==> config.mk <==
export PLATFORM = ihp-sg13g2
export DESIGN_NAME = sd_acq_sample_ctrl_flat
export DESIGN_NICKNAME = d
export VERILOG_FILES = /design/src/rtl/sd_acq_sample_ctrl_if.sv /design/src/rtl/sd_acq_sample_ctrl.sv /design/src/flat_wrapper.sv
export SDC_FILE = /design/constraint.sdc
export NUM_CORES = 1
export LEC_CHECK = 0
export BUFFER_PORTS_ARGS = -buffer_cell sg13g2_buf_2
export CORE_ASPECT_RATIO = 0.6
export CORE_UTILIZATION = 62
export DETAILED_ROUTE_END_ITERATION = 12
export GPL_TIMING_DRIVEN = 0
export PLACE_DENSITY_LB_ADDON = 0.2
export SYNTH_ARGS = -nofsm -noshare
export SYNTH_HDL_FRONTEND = slang
export SYNTH_SLANG_ARGS = --single-unit
==> constraint.sdc <==
create_clock -name dds -period 4.3 [get_ports dds]
set_input_delay 0.86 -clock dds [delete_from_list [all_inputs] [get_ports dds]]
set_output_delay 0.86 -clock dds [all_outputs]
set_load 0.05 [all_outputs]
==> src/rtl/sd_acq_sample_ctrl_if.sv <==
// Bundle of the acquisition-window, configuration and sample-handshake signals
// for sd_acq_sample_ctrl. ovr_cnt exists only when SD_ACQ_OVR_CNT_EN is defined.
interface sd_acq_sample_ctrl_if #(
  parameter int CW = 22,
  parameter int IW = 16
);
  logic          s_acq;
  logic [CW-1:0] count;
  logic [CW-1:0] start_dly;
  logic [IW-1:0] samp_div;
  logic [CW-1:0] acq_len;
  logic          samp_ack;
  logic          samp_req;
  logic [IW-1:0] samp_idx;
  logic          acq_done;
  logic          busy;
  logic          ovr;
`ifdef SD_ACQ_OVR_CNT_EN
  logic [7:0]    ovr_cnt;
`endif
  logic [1:0]    state;

  // Handshake: samp_req (valid) stays high until a cycle where it is sampled
  // together with samp_ack (ready); ack may be tied high for one-cycle pulses.
  modport master (
    output s_acq, count, start_dly, samp_div, acq_len, samp_ack,
    input  samp_req, samp_idx, acq_done, busy, ovr, state
`ifdef SD_ACQ_OVR_CNT_EN
    , input ovr_cnt
`endif
  );

  modport slave (
    input  s_acq, count, start_dly, samp_div, acq_len, samp_ack,
    output samp_req, samp_idx, acq_done, busy, ovr, state
`ifdef SD_ACQ_OVR_CNT_EN
    , output ovr_cnt
`endif
  );
endinterface

==> src/rtl/sd_acq_sample_ctrl.sv <==
// Paces ADC sample requests off the acquisition timer count (start delay,
// interval, window length). SD_ACQ_OVR_CNT_EN adds a saturating overrun counter.
module sd_acq_sample_ctrl #(
  parameter int CW = 22,
  parameter int IW = 16
) (
  input logic                 dds,
  input logic                 rst,
  sd_acq_sample_ctrl_if.slave acq
);
  typedef enum logic [1:0] {
    ST_IDLE  = 2'd0,
    ST_DELAY = 2'd1,
    ST_RUN   = 2'd2,
    ST_DONE  = 2'd3
  } state_t;

  state_t        state_q;
  logic          s_acq_q;
  logic [IW-1:0] div_q;
  logic [CW-1:0] len_q;
  logic [CW:0]   next_due;
  logic          req_q;
  logic [IW-1:0] idx_q;
  logic          done_q;
  logic          busy_q;
  logic          ovr_q;
`ifdef SD_ACQ_OVR_CNT_EN
  logic [7:0]    ovr_cnt_q;
`endif

  logic rise;
  logic due_hit;
  logic len_hit;

  assign rise    = acq.s_acq && !s_acq_q;
  // A carry in next_due means the schedule ran past the top of count.
  assign due_hit = !next_due[CW] && (acq.count >= next_due[CW-1:0]);
  assign len_hit = acq.count >= len_q;

  always_ff @(posedge dds) begin
    if (rst) begin
      state_q   <= ST_IDLE;
      s_acq_q   <= 1'b0;
      div_q     <= '0;
      len_q     <= '0;
      next_due  <= '0;
      req_q     <= 1'b0;
      idx_q     <= '0;
      done_q    <= 1'b0;
      busy_q    <= 1'b0;
      ovr_q     <= 1'b0;
`ifdef SD_ACQ_OVR_CNT_EN
      ovr_cnt_q <= '0;
`endif
    end else begin
      s_acq_q <= acq.s_acq;
      done_q  <= 1'b0;
      case (state_q)
        ST_IDLE: begin
          if (rise) begin
            div_q     <= (acq.samp_div == '0) ? IW'(1) : acq.samp_div;
            len_q     <= acq.acq_len;
            next_due  <= {1'b0, acq.start_dly};
            idx_q     <= '0;
            ovr_q     <= 1'b0;
`ifdef SD_ACQ_OVR_CNT_EN
            ovr_cnt_q <= '0;
`endif
            busy_q    <= 1'b1;
            state_q   <= ST_DELAY;
          end
        end
        ST_DELAY, ST_RUN: begin
          // Termination wins over a coincident issue; this also covers
          // start_dly >= acq_len, which ends the window from DELAY.
          if (!acq.s_acq || len_hit) begin
            done_q  <= 1'b1;
            busy_q  <= 1'b0;
            req_q   <= 1'b0;
            state_q <= ST_DONE;
          end else if (due_hit) begin
            req_q    <= 1'b1;
            next_due <= next_due + {{(CW+1-IW){1'b0}}, div_q};
            if (state_q == ST_RUN) idx_q <= idx_q + IW'(1);
            if (req_q && !acq.samp_ack) begin
              ovr_q <= 1'b1;
`ifdef SD_ACQ_OVR_CNT_EN
              if (ovr_cnt_q != 8'hFF) ovr_cnt_q <= ovr_cnt_q + 8'd1;
`endif
            end
            state_q <= ST_RUN;
          end else if (req_q && acq.samp_ack) begin
            req_q <= 1'b0;
          end
        end
        ST_DONE: begin
          if (!acq.s_acq) state_q <= ST_IDLE;
        end
      endcase
    end
  end

  assign acq.samp_req = req_q;
  assign acq.samp_idx = idx_q;
  assign acq.acq_done = done_q;
  assign acq.busy     = busy_q;
  assign acq.ovr      = ovr_q;
  assign acq.state    = state_q;
`ifdef SD_ACQ_OVR_CNT_EN
  assign acq.ovr_cnt  = ovr_cnt_q;
`endif
endmodule
==> src/flat_wrapper.sv <==
// flat-port wrapper written by rule: the top's interface ports become plain ports
module sd_acq_sample_ctrl_flat 
#(
  parameter int CW = 22,
  parameter int IW = 16
)
  (dds, rst, acq_s_acq, acq_count, acq_start_dly, acq_samp_div, acq_acq_len, acq_samp_ack, acq_samp_req, acq_samp_idx, acq_acq_done, acq_busy, acq_ovr, acq_state);
  sd_acq_sample_ctrl_if #(.CW(CW), .IW(IW)) acq_i ();
  input logic dds;
  input logic rst;
  input wire logic [$bits(acq_i.s_acq)-1:0] acq_s_acq;
  input wire logic [$bits(acq_i.count)-1:0] acq_count;
  input wire logic [$bits(acq_i.start_dly)-1:0] acq_start_dly;
  input wire logic [$bits(acq_i.samp_div)-1:0] acq_samp_div;
  input wire logic [$bits(acq_i.acq_len)-1:0] acq_acq_len;
  input wire logic [$bits(acq_i.samp_ack)-1:0] acq_samp_ack;
  output wire logic [$bits(acq_i.samp_req)-1:0] acq_samp_req;
  output wire logic [$bits(acq_i.samp_idx)-1:0] acq_samp_idx;
  output wire logic [$bits(acq_i.acq_done)-1:0] acq_acq_done;
  output wire logic [$bits(acq_i.busy)-1:0] acq_busy;
  output wire logic [$bits(acq_i.ovr)-1:0] acq_ovr;
  output wire logic [$bits(acq_i.state)-1:0] acq_state;
  assign acq_i.s_acq = acq_s_acq;
  assign acq_i.count = acq_count;
  assign acq_i.start_dly = acq_start_dly;
  assign acq_i.samp_div = acq_samp_div;
  assign acq_i.acq_len = acq_acq_len;
  assign acq_i.samp_ack = acq_samp_ack;
  assign acq_samp_req = acq_i.samp_req;
  assign acq_samp_idx = acq_i.samp_idx;
  assign acq_acq_done = acq_i.acq_done;
  assign acq_busy = acq_i.busy;
  assign acq_ovr = acq_i.ovr;
  assign acq_state = acq_i.state;
  sd_acq_sample_ctrl #(.CW(CW), .IW(IW)) u_core (.dds(dds), .rst(rst), .acq(acq_i));
endmodule
[Word-level counts from Yosys, hierarchy flattened]
Cells that the tools add are included.
Word-level totals
  register bits after elaboration: 84
  input port bits: 86
  output and inout port bits: 22
Operators by class
  add/subtract/negate cells: 2
  order comparisons: 2
  equality and inequality tests: 11
  muxes and demuxes: 27
  bitwise gates (word level): 1
  reduce and logical (&&, ||, !) cells: 22
Operators with widths (count)
  $mux W16: 5
  $mux W23: 3
  $pmux W23 S2: 1
  $ge A22 B22 Y1: 2
  $pmux W16 S2: 1
  $add A23 B16 Y23: 1
  $add A16 B1 Y16 const B: 1
  $logic_not A16 Y1: 1
  $mux W1: 10
  $ne A2 B1 Y1 const B: 5
  $reduce_and A5 Y1: 2
  $mux W2: 4
  $pmux W2 S3: 1
  $reduce_and A3 Y1: 2
  $eq A2 B2 Y1 const B: 2
  $logic_and A1 B1 Y1: 4
  $logic_not A1 Y1: 4
  $ne A2 B2 Y1 const B: 2
  $pmux W1 S2: 2
  $reduce_and A2 Y1: 2
  $reduce_and A4 Y1: 1
  $reduce_or A2 Y1: 2
  $ne A3 B1 Y1 const B: 1
  $reduce_bool A3 Y1: 1
  other kinds (5): 5

[Depth between registers and ports, before layout]
Gate-level depths: netlist (run 1).
  depth after elaboration: 6
  gate-level depth with buffers: 14
  depth with buffers taken out: 10

[Worst setup path before layout (run 1)]
OpenSTA, ideal clock, no wires.
  path kind: input -> register
  from: in acq_count[2]
  to: reg u_core.idx_q[7], in the netlist u_core.acq.samp_idx[7]
  library setup time: 124 ps
  arrival: 2196 ps
  path slack: 1980 ps
  stages: 13
  path buffers: 3
  cell sequence: nand2b_1 nand4_1 a221oi_1 o21ai_1 a221oi_1 buf_2 nand4_1 o21ai_1 buf_2 buf_2 nand3_1 xor2_1 nor2_1
On the way
  longest elaborated chain between the ends: 4
  elaborated cells between the ends (all ways): 7
Ends and longest elaborated chain
  from (decl): RTL line flat_wrapper.sv:12  | input wire logic [$bits(acq_i.count)-1:0] acq_count;
  $ge A22 B22 Y1, on equally long branches: RTL line sd_acq_sample_ctrl.sv:38, sd_acq_sample_ctrl.sv:39
  $logic_and A1 B1 Y1 / $logic_or A1 B1 Y1 (equally long branches): RTL line sd_acq_sample_ctrl.sv:38, sd_acq_sample_ctrl.sv:77
  $ne A2 B1 Y1 (no source line) / $ne A2 B2 Y1 (equally long branches)
  $reduce_and A5 Y1 (no source line) (*)
  to (signal assigned): RTL line sd_acq_sample_ctrl.sv:85  | if (state_q == ST_RUN) idx_q <= idx_q + IW'(1);
  to (decl): RTL line sd_acq_sample_ctrl.sv:24  | logic [IW-1:0] idx_q;
Mark *: on every way between the ends. The rest lies on a longest branch, timed or not.
A chain may end at the register's enable or synchronous reset.

[Final worst setup path (run 1)]
  from: in acq_count[16]
  to: reg u_core.next_due[5]
On the way
  longest elaborated chain between the ends: 4
  elaborated cells between the ends (all ways): 7
Ends and longest elaborated chain
  $ge A22 B22 Y1, on equally long branches: RTL line sd_acq_sample_ctrl.sv:38, sd_acq_sample_ctrl.sv:39
  $logic_and A1 B1 Y1 / $logic_or A1 B1 Y1 (equally long branches): RTL line sd_acq_sample_ctrl.sv:38, sd_acq_sample_ctrl.sv:77
  $ne A2 B1 Y1 (no source line) / $ne A2 B2 Y1 (equally long branches)
  $reduce_and A4 Y1 (no source line) (*)
  to (signal assigned): RTL line sd_acq_sample_ctrl.sv:64  | next_due <= {1'b0, acq.start_dly};
  to (signal assigned): RTL line sd_acq_sample_ctrl.sv:84  | next_due <= next_due + {{(CW+1-IW){1'b0}}, div_q};
  to (decl): RTL line sd_acq_sample_ctrl.sv:22  | logic [CW:0] next_due;
Marked as above.

==> impl_metrics.env, run 1 <==
export IMPL_cts_setup_buffers=0
export IMPL_crit_path_start="acq_count[16]"
export IMPL_switching_share_pct=22.85
export IMPL_antenna_found_initial=0
export IMPL_pwr_share_seq_pct=47.9
export IMPL_power_leakage_uw=0.2933
export IMPL_cts_resized=0
export IMPL_start_kind="input port"
export IMPL_layout_drive_gt1_share_pct=16.15
export IMPL_hold_class="flip-flop to flip-flop"
export IMPL_setup_viol=0
export IMPL_portBuffers=106
export IMPL_ff_latch_area_um2=4115
export IMPL_clk_latency_ps=300
export IMPL_endpoint="u_core.next_due[5]$_SDFFE_PP0P_"
export IMPL_dr_pass1_iters=5
export IMPL_drt_wirelength_per_cell_um=26.63
export IMPL_io_pins=108
export IMPL_groute_usage_overall_pct=13.38
export IMPL_multi_input_area_um2=5499
export IMPL_die_area_um2=27470
export IMPL_start_util_pct=63.66
export IMPL_drt_iter0_markers=540
export IMPL_r2r_start="u_core.next_due[10]$_SDFFE_PP0P_"
export IMPL_drv_fanout=1
export IMPL_yosysSeqAreaShare_pct=39.38
export IMPL_overflow=0
export IMPL_cts_sinks=84
export IMPL_worst_slack_ps=1583
export IMPL_die_w_um=202.6
export IMPL_routed_via_density=6.120
export IMPL_dp_hpwl_um=21760
export IMPL_numCtsBuffers=17
export IMPL_hold_buffers=0
export IMPL_powerDensity_nw_per_um2=184.5
export IMPL_cts_htree_levels=4
export IMPL_rsz0062_at_grt="no"
export IMPL_tap_cells=0
export IMPL_arrival_ps=2850
export IMPL_r2r_slack_ps=1820
export IMPL_hold_viol_final=0
export IMPL_r2r_cells=16
export IMPL_power_uw=2415
export IMPL_syn_to_final_growth_pct=25.19
export IMPL_yosysWarnings=1
export IMPL_route_vias_total=6138
export IMPL_status="finished with violations"
export IMPL_p_comb_share_pct=17.8
export IMPL_cts_buffer_depth=2
export IMPL_drc=0
export IMPL_slew_violations=0
export IMPL_ys_ff_latch=84
export IMPL_slew_headroom_pct=86.51
export IMPL_die_h_um=135.6
export IMPL_worstMarginPinSlew_ps=338.3
export IMPL_fin_crit_sh_pct=63.18
export IMPL_cts_tree="built"
export IMPL_holdWs_ps=290.7
export IMPL_clk_pin_slew_ps=30
export IMPL_rr_endpoint="u_core.next_due[14]$_SDFFE_PP0P_"
export IMPL_fin_skew_ps=6.530
export IMPL_antenna_cells=0
export IMPL_intPower_uw=1862
export IMPL_place_gp_congestion=0.5193
export IMPL_place_ws_ps=1367
export IMPL_syn_inst=750
export IMPL_ant_nets=0
export IMPL_cap_violations=0
export IMPL_min_period_ps=2717
export IMPL_cp_max_fo=8
export IMPL_violations="max-fanout violations"
export IMPL_rows=26
export IMPL_p_sw_uw=551.8
export IMPL_finalWirelength_um=26710
export IMPL_fin_setup_tns_ps=0
export IMPL_syn_cell_area_um2=10450
export IMPL_core_area_um2=16420
export IMPL_grt_start_max_net_pins=17
export IMPL_cts_root_buf="buf_8"
export IMPL_critPathKind="input port to flip-flop"
export IMPL_end_kind="flip-flop"
export IMPL_peakVddDrop_uv=7000
export IMPL_cp_data_required_time_ps=4440
export IMPL_n_fill_cell=705
export IMPL_clockPowerShare_pct=34.3
export IMPL_fmax_mhz=368.1
export IMPL_grt_pass1_vias=6107
export IMPL_grt_pass1_wl_um=41230
export IMPL_synth_cell_types=36
export IMPL_syn_mean_instance_area_um2=13.93
export IMPL_fin_nets=1079
critical path, cell delays in order:
cell and delay, ps:
buf_2 80, nor2b_1 90, nor4_1 230, a221oi_1 130, a21oi_1 100, o21ai_1 100, a221oi_1 250, buf_2 180
a21o_1 140, buf_8 90, buf_2 90, buf_1 220, o21ai_1 90, a221oi_1 190
final cells by class:
type                            instances  share of cell area [%]
Timing Repair Buffer                  141                   9.291
Sequential cell                        84                   31.45
Buffer                                 59                   5.076
Clock buffer                           17                   5.727
Inverter                               30                   1.262
Clock inverter                         12                  0.4992
Tie cell                               84                   4.660
Multi-Input combinational cell        576                   42.03
routing by layer:
metal	GRT usage, %	routed length (um)	vias to the layer above
Metal4	0.5635	1669	17
Metal1	-	-	3035
Metal2	33.11	12740	2738
Metal5	0.4665	309	-
Metal3	21.06	12000	348
power by group through the flow:
stage / sequential, uW / clock [uW] / combinational (uW)
2_1_floorplan: 1170 / 0 / 263
3_3_place_gp: 1160 / 0 / 373
3_5_place_dp: 1160 / 0 / 414
4_1_cts: 1160 / 835 / 418
5_1_grt: 1160 / 870 / 466
6_report: 1160 / 828 / 430
flip-flops by register name (all words and copies together) (netlist names), 2 cells and up:
register	count
u_core.next_due	23
u_core.div_q	16
u_core.acq.samp_idx	16
u_core.len_q	22
u_core.acq.state	2
kinds of logic after synthesis:
group | after synthesis | synth area share, %
other cells | 1 | 0.06945
compound gates | 183 | 17.53
buf+inv | 89 | 7.935
simple gates | 346 | 28.23
mux | 4 | 0.8855
flops | 84 | 39.38
xor+xnor | 43 | 5.973
how the worst min path moves through the flow:
stage | endpoint | slack, ps | cells past startpoint | from
after floorplan | u_core.len_q[0]$_SDFFE_PP0P_ | 280 | 2 | u_core.len_q[0]$_SDFFE_PP0P_
after global placement | u_core.acq.ovr$_SDFFE_PP0P_ | 270 | 2 | u_core.acq.ovr$_SDFFE_PP0P_
after detailed placement | u_core.acq.ovr$_SDFFE_PP0P_ | 280 | 2 | u_core.acq.ovr$_SDFFE_PP0P_
after CTS | u_core.acq.ovr$_SDFFE_PP0P_ | 290 | 2 | u_core.acq.ovr$_SDFFE_PP0P_
after global routing | u_core.acq.ovr$_SDFFE_PP0P_ | 300 | 2 | u_core.acq.ovr$_SDFFE_PP0P_
final | u_core.acq.ovr$_SDFFE_PP0P_ | 290 | 2 | u_core.acq.ovr$_SDFFE_PP0P_
stage by stage:
step | std cells | util [%] | instance area, um^2
after global routing | 1003 | 79.70 | 13080
after floorplan | 833 | - | 11050
after CTS | 1003 | 79.70 | 13080
after global placement | 939 | 73.19 | 12020
final | 1003 | 79.70 | 13080
after detailed placement | 974 | 74.73 | 12270
Yosys cell counts (all sizes together):
library cell | n | share of area (%)
xor2 | 24 | 3.3
nand3b | 5 | 0.61
nand4 | 10 | 1.0
buf | 59 | 6.4
a21o | 8 | 0.97
nor2 | 60 | 4.2
and2 | 15 | 1.3
mux4 | 1 | 0.36
a221oi | 20 | 2.8
or2 | 14 | 1.2
o21ai | 56 | 4.9
xnor2 | 19 | 2.6
a22oi | 19 | 2.0
tiehi | 1 | 0.069
dfrbpq | 84 | 39
and3 | 5 | 0.61
nor2b | 26 | 2.3
or3 | 3 | 0.38
mux2 | 3 | 0.52
nand2 | 117 | 8.2
nor4 | 11 | 1.1
a21oi | 80 | 6.9
nand3 | 24 | 2.1
nor3 | 18 | 1.6
and4 | 5 | 0.69
nand2b | 33 | 2.9
inv | 30 | 1.6
cells in the final DEF (no fill, tap or decap), types with 5 or more instances in the layout:
| cell | instances |
|---|---|
| or2_1 | 14 |
| buf_16 | 17 |
| a221oi_1 | 20 |
| and4_1 | 5 |
| dfrbpq_1 | 84 |
| nand3b_1 | 5 |
| o21ai_1 | 56 |
| inv_1 | 41 |
| a22oi_1 | 19 |
| a21oi_1 | 80 |
| xor2_1 | 24 |
| tiehi | 84 |
| nor3_1 | 17 |
| buf_8 | 8 |
| buf_2 | 124 |
| nand2b_1 | 33 |
| nand2_1 | 116 |
| and3_1 | 5 |
| xnor2_1 | 19 |
| nand3_1 | 24 |
| nor2b_1 | 26 |
| buf_4 | 7 |
| and2_1 | 15 |
| a21o_1 | 8 |
| nor2_1 | 58 |
| buf_1 | 61 |
| nor4_1 | 11 |
| nand4_1 | 10 |
No activity file was read; power rests on OpenSTA's default activity.
==> run 2, diff against run 1 <==
--- a/config.mk
+++ b/config.mk
@@ -5,9 +5,10 @@
 export SDC_FILE = /design/constraint.sdc
 export NUM_CORES = 1
 export LEC_CHECK = 0
+export ABC_AREA = 1
 export BUFFER_PORTS_ARGS = -buffer_cell sg13g2_buf_2
 export CORE_ASPECT_RATIO = 0.6
-export CORE_UTILIZATION = 62
+export CORE_UTILIZATION = 52
 export DETAILED_ROUTE_END_ITERATION = 12
 export GPL_TIMING_DRIVEN = 0
 export PLACE_DENSITY_LB_ADDON = 0.2
==> constraint.sdc (replaced) <==
create_clock -name dds -period 2.2 [get_ports dds]
set_input_delay 0.44 -clock dds [delete_from_list [all_inputs] [get_ports dds]]
set_output_delay 0.44 -clock dds [all_outputs]
set_load 0.05 [all_outputs]
==> impl_metrics.env, run 2 <==
export IMPL_setup_viol=2
export IMPL_syn_mean_instance_area_um2=12.53
export IMPL_final_cell_mix="142 x buf_1, 134 x nand2_1, 129 x inv_1, 109 x buf_2, 99 x a21oi_1"
export IMPL_drc=0
export IMPL_antenna_found_initial=0
export IMPL_hold_class="flip-flop to flip-flop"
export IMPL_slew_headroom_pct=88.35
export IMPL_cap_violations=0
export IMPL_status="finished with violations"
export IMPL_clk_pin_slew_ps=30
export IMPL_syn_inst=786
export IMPL_cpMostUsedCell="buf_1"
export IMPL_ys_ff_latch=84
export IMPL_powerDensity_nw_per_um2=510.5
export IMPL_syn_to_final_growth_pct=35.63
export IMPL_min_period_ps=2209
export IMPL_dr_pass1_iters=5
export IMPL_rsz0062_at_grt="yes"
export IMPL_wl_metal4_um=1858
export IMPL_synth_cell_types=30
export IMPL_arrival_ps=2380
export IMPL_portBuffers=107
export IMPL_fmax_mhz=452.6
export IMPL_die_area_um2=30100
export IMPL_fin_crit_sh_pct=100.4
export IMPL_finalNonFillerCells=1133
export IMPL_tap_cells=0
export IMPL_n_fill_cell=879
export IMPL_max_stage_delay_ps=200
export IMPL_synth_most_common_cell="nand2_1"
export IMPL_cp_data_required_time_ps=2370
export IMPL_violations="max-fanout violations, negative setup slack"
export IMPL_final_area_um2=13350
export IMPL_synth_area_leader_cell="dfrbpq_1"
export IMPL_slew_violations=0
export IMPL_grt_pass1_vias=5876
export IMPL_crit_family="buffers and inverters"
export IMPL_crit_buf_inv=22
export IMPL_die_h_um=141.6
export IMPL_ant_nets=0
export IMPL_cts_sinks=84
export IMPL_synth_area_leaders="dfrbpq_1 42%, nand2_1 11%, a21oi_1 9.2%, o21ai_1 7.7%, inv_1 6.6%"
export IMPL_holdWs_ps=289.7
export IMPL_critPathKind="flip-flop to flip-flop"
export IMPL_top_regs="u_core.next_due: 23 flops, u_core.len_q: 22 flops"
export IMPL_grt_pass1_wl_um=38380
export IMPL_rows=27
export IMPL_grt_start_max_net_pins=17
export IMPL_fin_skew_ps=7.535
export IMPL_place_gp_congestion=0.4973
export IMPL_synth_top_area_share_pct=41.80
export IMPL_drt_iter0_markers=445
export IMPL_route_vias_total=6365
export IMPL_yosysWarnings=1
export IMPL_layout_drive_gt1_share_pct=17.12
export IMPL_place_area_um2=11630
export IMPL_final_common_cell="buf_1"
export IMPL_start_kind="flip-flop"
export IMPL_routed_via_density=5.618
export IMPL_wl_metal2_um=12400
export IMPL_power_uw=6817
export IMPL_synth_commonest_cells="147 x nand2_1, 120 x inv_1, 100 x a21oi_1, 84 x dfrbpq_1, 84 x o21ai_1"
export IMPL_yosysSeqAreaShare_pct=41.80
export IMPL_metal3_length_um=13280
export IMPL_numCtsBuffers=17
export IMPL_synth_ff_type="dfrbpq_1"
export IMPL_groute_usage_overall_pct=11.37
export IMPL_dp_hpwl_um=20290
export IMPL_io_pins=108
export IMPL_drt_wirelength_per_cell_um=24.43
export IMPL_overflow=0
export IMPL_hold_viol_final=0
export IMPL_syn_cell_area_um2=9845
export IMPL_cts_htree_levels=4
export IMPL_crit_slowest_cell="dfrbpq_2"
export IMPL_cts_tree="built"
export IMPL_largest_reg_flops=23
export IMPL_worst_slack_ps=-9.327
export IMPL_cts_buffer_depth=2
export IMPL_cts_root_buf="buf_8"
export IMPL_finalWirelength_um=27680
export IMPL_place_inst=1005
export IMPL_start_util_pct=54.46
export IMPL_drv_fanout=1
export IMPL_worstMarginPinSlew_ps=292.2
export IMPL_peakVddDrop_uv=11250
export IMPL_core_area_um2=18080
export IMPL_fin_nets=1209
export IMPL_die_w_um=212.6
export IMPL_antenna_cells=0
export IMPL_clk_latency_ps=300
export IMPL_place_ws_ps=-841.0
export IMPL_end_kind="flip-flop"
export IMPL_top_register="u_core.next_due"
export IMPL_power_leakage_uw=0.3736
export IMPL_cp_max_fo=4
## run 2: cell types whose count changed in the layout (fill, tap and decap cells not counted), sizes merged, moves of 26 or more
cell,previous run,this run
nor2,60,88
o21ai,56,84
buf,217,282
nand2b,33,7
nand2,117,154
inv,42,143
## run 2: tightest hold or removal path: stages (launching register included)
cell and delay, ps:
dfrbpq_1 170, inv_2 40, a21oi_1 50
## run 2: routing by layer
metal   track usage [%]  up-vias  part of all wire, %
Metal5                0        -                 0.48
Metal4                0       19                  6.7
Metal3            20.94      307                   48
Metal2            24.85     2823                   45
Metal1                -     3216                    -
## run 2: timing repair
item,4_1_cts,5_1_grt
endpoints found under the setup margin,36,39
setup buffers,4,98
hold buffers,0,0
resized for setup,18,27
pin swaps,1,23
## run 2: worst paths after layout
check	startpoint	endpoint	slack (ps)	cells after the start
worst min-delay path	u_core.len_q[0]$_SDFFE_PP0P_	u_core.len_q[0]$_SDFFE_PP0P_	290	2
worst max-delay path	u_core.acq.samp_idx[0]$_SDFFE_PP0P_	u_core.acq.samp_idx[1]$_SDFFE_PP0P_	-9	26
worst min register to register	u_core.len_q[0]$_SDFFE_PP0P_	u_core.len_q[0]$_SDFFE_PP0P_	290	2
worst max register to register	u_core.acq.samp_idx[0]$_SDFFE_PP0P_	u_core.acq.samp_idx[1]$_SDFFE_PP0P_	-9	26
## run 2: layout make-up
class,instances,area [um^2],area share [%]
tie,84,609.6,4.566
timing repair buffer,235,1996,14.95
clock inverter,12,65.32,0.4892
multi-input combinational,540,4777,35.78
clock buffer,17,749.3,5.612
buffer,30,290.3,2.174
inverter,131,742.1,5.558
sequential,84,4122,30.87
## run 2: power by group
part / switching, uW / internal, uW
combinational: 1550 / 823
clock: 538 / 1100
sequential: 192 / 2610
total: 2280 / 4540
## run 2: stage by stage
step / setup TNS [ps] / util (%)
CTS: 0 / 69.39
floorplan: 0 / -
finish: -11.75 / 73.86
global placement: -10290 / 63.16
detailed placement: -21630 / 64.33
global route: -1364 / 73.86
## run 2: logic make-up after synthesis
logic type                after synthesis  share of synthesized area [%]
and+or+nand+nor                       314                          25.62
AOI/OAI and AO/OA                     213                          20.30
buffers and inverters                 161                          10.28
DFF                                    84                          41.80
xor gates and xnor gates               13                          1.917
other                                   1                        0.07373
==> run 3, diff against run 2 <==
--- a/config.mk
+++ b/config.mk
@@ -6,7 +6,7 @@
 export NUM_CORES = 1
 export LEC_CHECK = 0
 export ABC_AREA = 1
-export BUFFER_PORTS_ARGS = -buffer_cell sg13g2_buf_2
+export BUFFER_PORTS_ARGS = -buffer_cell sg13g2_buf_4
 export CORE_ASPECT_RATIO = 0.6
 export CORE_UTILIZATION = 52
 export DETAILED_ROUTE_END_ITERATION = 12
==> impl_metrics.env, run 3 (same netlist as run 2, synthesis figures left out) <==
export IMPL_tap_cells=0
export IMPL_powerDensity_nw_per_um2=499.5
export IMPL_finalWirelength_um=28030
export IMPL_rows=27
export IMPL_min_period_ps=2264
export IMPL_worstMarginPinSlew_ps=274.5
export IMPL_drv_fanout=1
export IMPL_grt_pass1_vias=5946
export IMPL_portBuffers=107
export IMPL_dr_pass1_iters=4
export IMPL_fmax_mhz=441.7
export IMPL_routed_via_density=5.717
export IMPL_n_fill_cell=803
export IMPL_drt_iter0_markers=481
export IMPL_start_kind="flip-flop"
export IMPL_cts_tree="built"
export IMPL_place_gp_congestion=0.4971
export IMPL_top_register="u_core.next_due"
export IMPL_power_uw=6905
export IMPL_fin_skew_ps=7.878
export IMPL_final_cell_mix="129 x inv_1, 125 x nand2_1, 124 x buf_1, 113 x buf_4, 99 x a21oi_1"
export IMPL_cts_sinks=84
export IMPL_slew_violations=0
export IMPL_p_comb_share_pct=35.5
export IMPL_antenna_found_initial=0
export IMPL_fin_crit_sh_pct=102.9
export IMPL_drc=0
export IMPL_syn_to_final_growth_pct=40.42
export IMPL_grt_pass1_wl_um=39310
export IMPL_groute_usage_overall_pct=11.60
export IMPL_critPathKind="flip-flop to flip-flop"
export IMPL_setup_viol=2
export IMPL_top_regs="u_core.next_due: 23 flops, u_core.len_q: 22 flops"
export IMPL_start_util_pct=54.46
export IMPL_die_w_um=212.6
export IMPL_slew_headroom_pct=89.05
export IMPL_overflow=0
export IMPL_switching_share_pct=33.16
export IMPL_power_leakage_uw=0.3692
export IMPL_dp_hpwl_um=20520
export IMPL_crit_slowest_cell="dfrbpq_2"
export IMPL_cp_data_required_time_ps=2370
export IMPL_die_area_um2=30100
export IMPL_hold_viol_final=0
export IMPL_io_pins=108
export IMPL_fin_nets=1191
export IMPL_pwr_share_seq_pct=40.7
export IMPL_core_area_um2=18080
export IMPL_cts_root_buf="buf_8"
export IMPL_grt_start_max_net_pins=17
export IMPL_cts_htree_levels=4
export IMPL_cp_max_fo=3
export IMPL_clk_pin_slew_ps=30
export IMPL_intPower_uw=4615
export IMPL_end_kind="flip-flop"
export IMPL_cts_buffer_depth=2
export IMPL_holdWs_ps=288.8
export IMPL_final_area_um2=13820
export IMPL_peakVddDrop_uv=22180
export IMPL_place_ws_ps=-798.4
export IMPL_place_area_um2=12210
export IMPL_max_stage_delay_ps=200
export IMPL_arrival_ps=2430
export IMPL_final_common_cell="inv_1"
export IMPL_ant_nets=0
export IMPL_antenna_cells=0
export IMPL_route_vias_total=6375
export IMPL_cap_violations=0
export IMPL_violations="max-fanout violations, negative setup slack"
export IMPL_hold_class="flip-flop to flip-flop"
export IMPL_clockPowerShare_pct=23.8
export IMPL_drt_wirelength_per_cell_um=25.14
export IMPL_largest_reg_flops=23
export IMPL_clk_latency_ps=300
export IMPL_cpMostUsedCell="buf_1"
export IMPL_numCtsBuffers=17
export IMPL_worst_slack_ps=-64.21
export IMPL_hold_buffers=0
export IMPL_p_sw_uw=2290
export IMPL_status="finished with violations"
export IMPL_layout_drive_gt1_share_pct=18.12
export IMPL_die_h_um=141.6
## run 3: worst paths after layout
kind	start	to	slack, ps	cells after the start
hold / removal	u_core.len_q[0]$_SDFFE_PP0P_	u_core.len_q[0]$_SDFFE_PP0P_	290	2
hold reg to reg	u_core.len_q[0]$_SDFFE_PP0P_	u_core.len_q[0]$_SDFFE_PP0P_	290	2
setup / recovery	u_core.acq.samp_idx[1]$_SDFFE_PP0P_	u_core.acq.samp_idx[6]$_SDFFE_PP0P_	-60	27
setup reg to reg	u_core.acq.samp_idx[1]$_SDFFE_PP0P_	u_core.acq.samp_idx[6]$_SDFFE_PP0P_	-60	27
## run 3: what timing repair did
action	4_1_cts	5_1_grt
endpoints found under the setup margin	36	39
gates cloned	0	0
resized for setup	18	35
pin swaps	0	13
setup buffers	3	79
## run 3: layout make-up
class                      count  area [um^2]  area share (%)
buffer                        29        275.8           1.995
clock buffer                  17        749.3           5.421
clock inverter                12        65.32          0.4725
inverter                     131        742.1           5.368
multi-input combinational    540         4803           34.74
sequential                    84         4122           29.82
tie                           84        609.6           4.410
timing repair buffer         218         2457           17.77
## run 3: stage by stage
step	setup TNS, ps	instances	utilization (%)
2_1_floorplan	0	869	-
3_3_place_gp	-10370	976	66.39
3_5_place_dp	-21350	1005	67.55
4_1_cts	0	1037	72.56
5_1_grt	-1097	1115	76.47
6_report	-112.7	1115	76.47
## run 3: metal layers
metal | GRT usage [%] | vias up | routed length [um]
Metal5 | 0 | - | 64
Metal4 | 0.1357 | 10 | 1858
Metal3 | 21.03 | 310 | 13270
Metal2 | 25.69 | 2891 | 12840
Metal1 | - | 3164 | -
## run 3: power groups by stage
| stage | sequential (uW) | clock, uW | combinational (uW) |
|---|---|---|---|
| final | 2810 | 1640 | 2450 |
| after global routing | 2850 | 1710 | 2650 |
| after CTS | 2800 | 1640 | 2260 |
| after detailed placement | 2820 | 0 | 2180 |
| after global placement | 2810 | 0 | 2020 |
| after floorplan | 2930 | 0 | 1240 |
## run 3: worst max-delay path: cells and delay by family, from the launching register on
family / cells / cell delay (ps)
DFF: 1 / 200
AOI/OAI and AO/OA: 1 / 140
and+or+nand+nor: 7 / 560
buffers and inverters: 19 / 1230
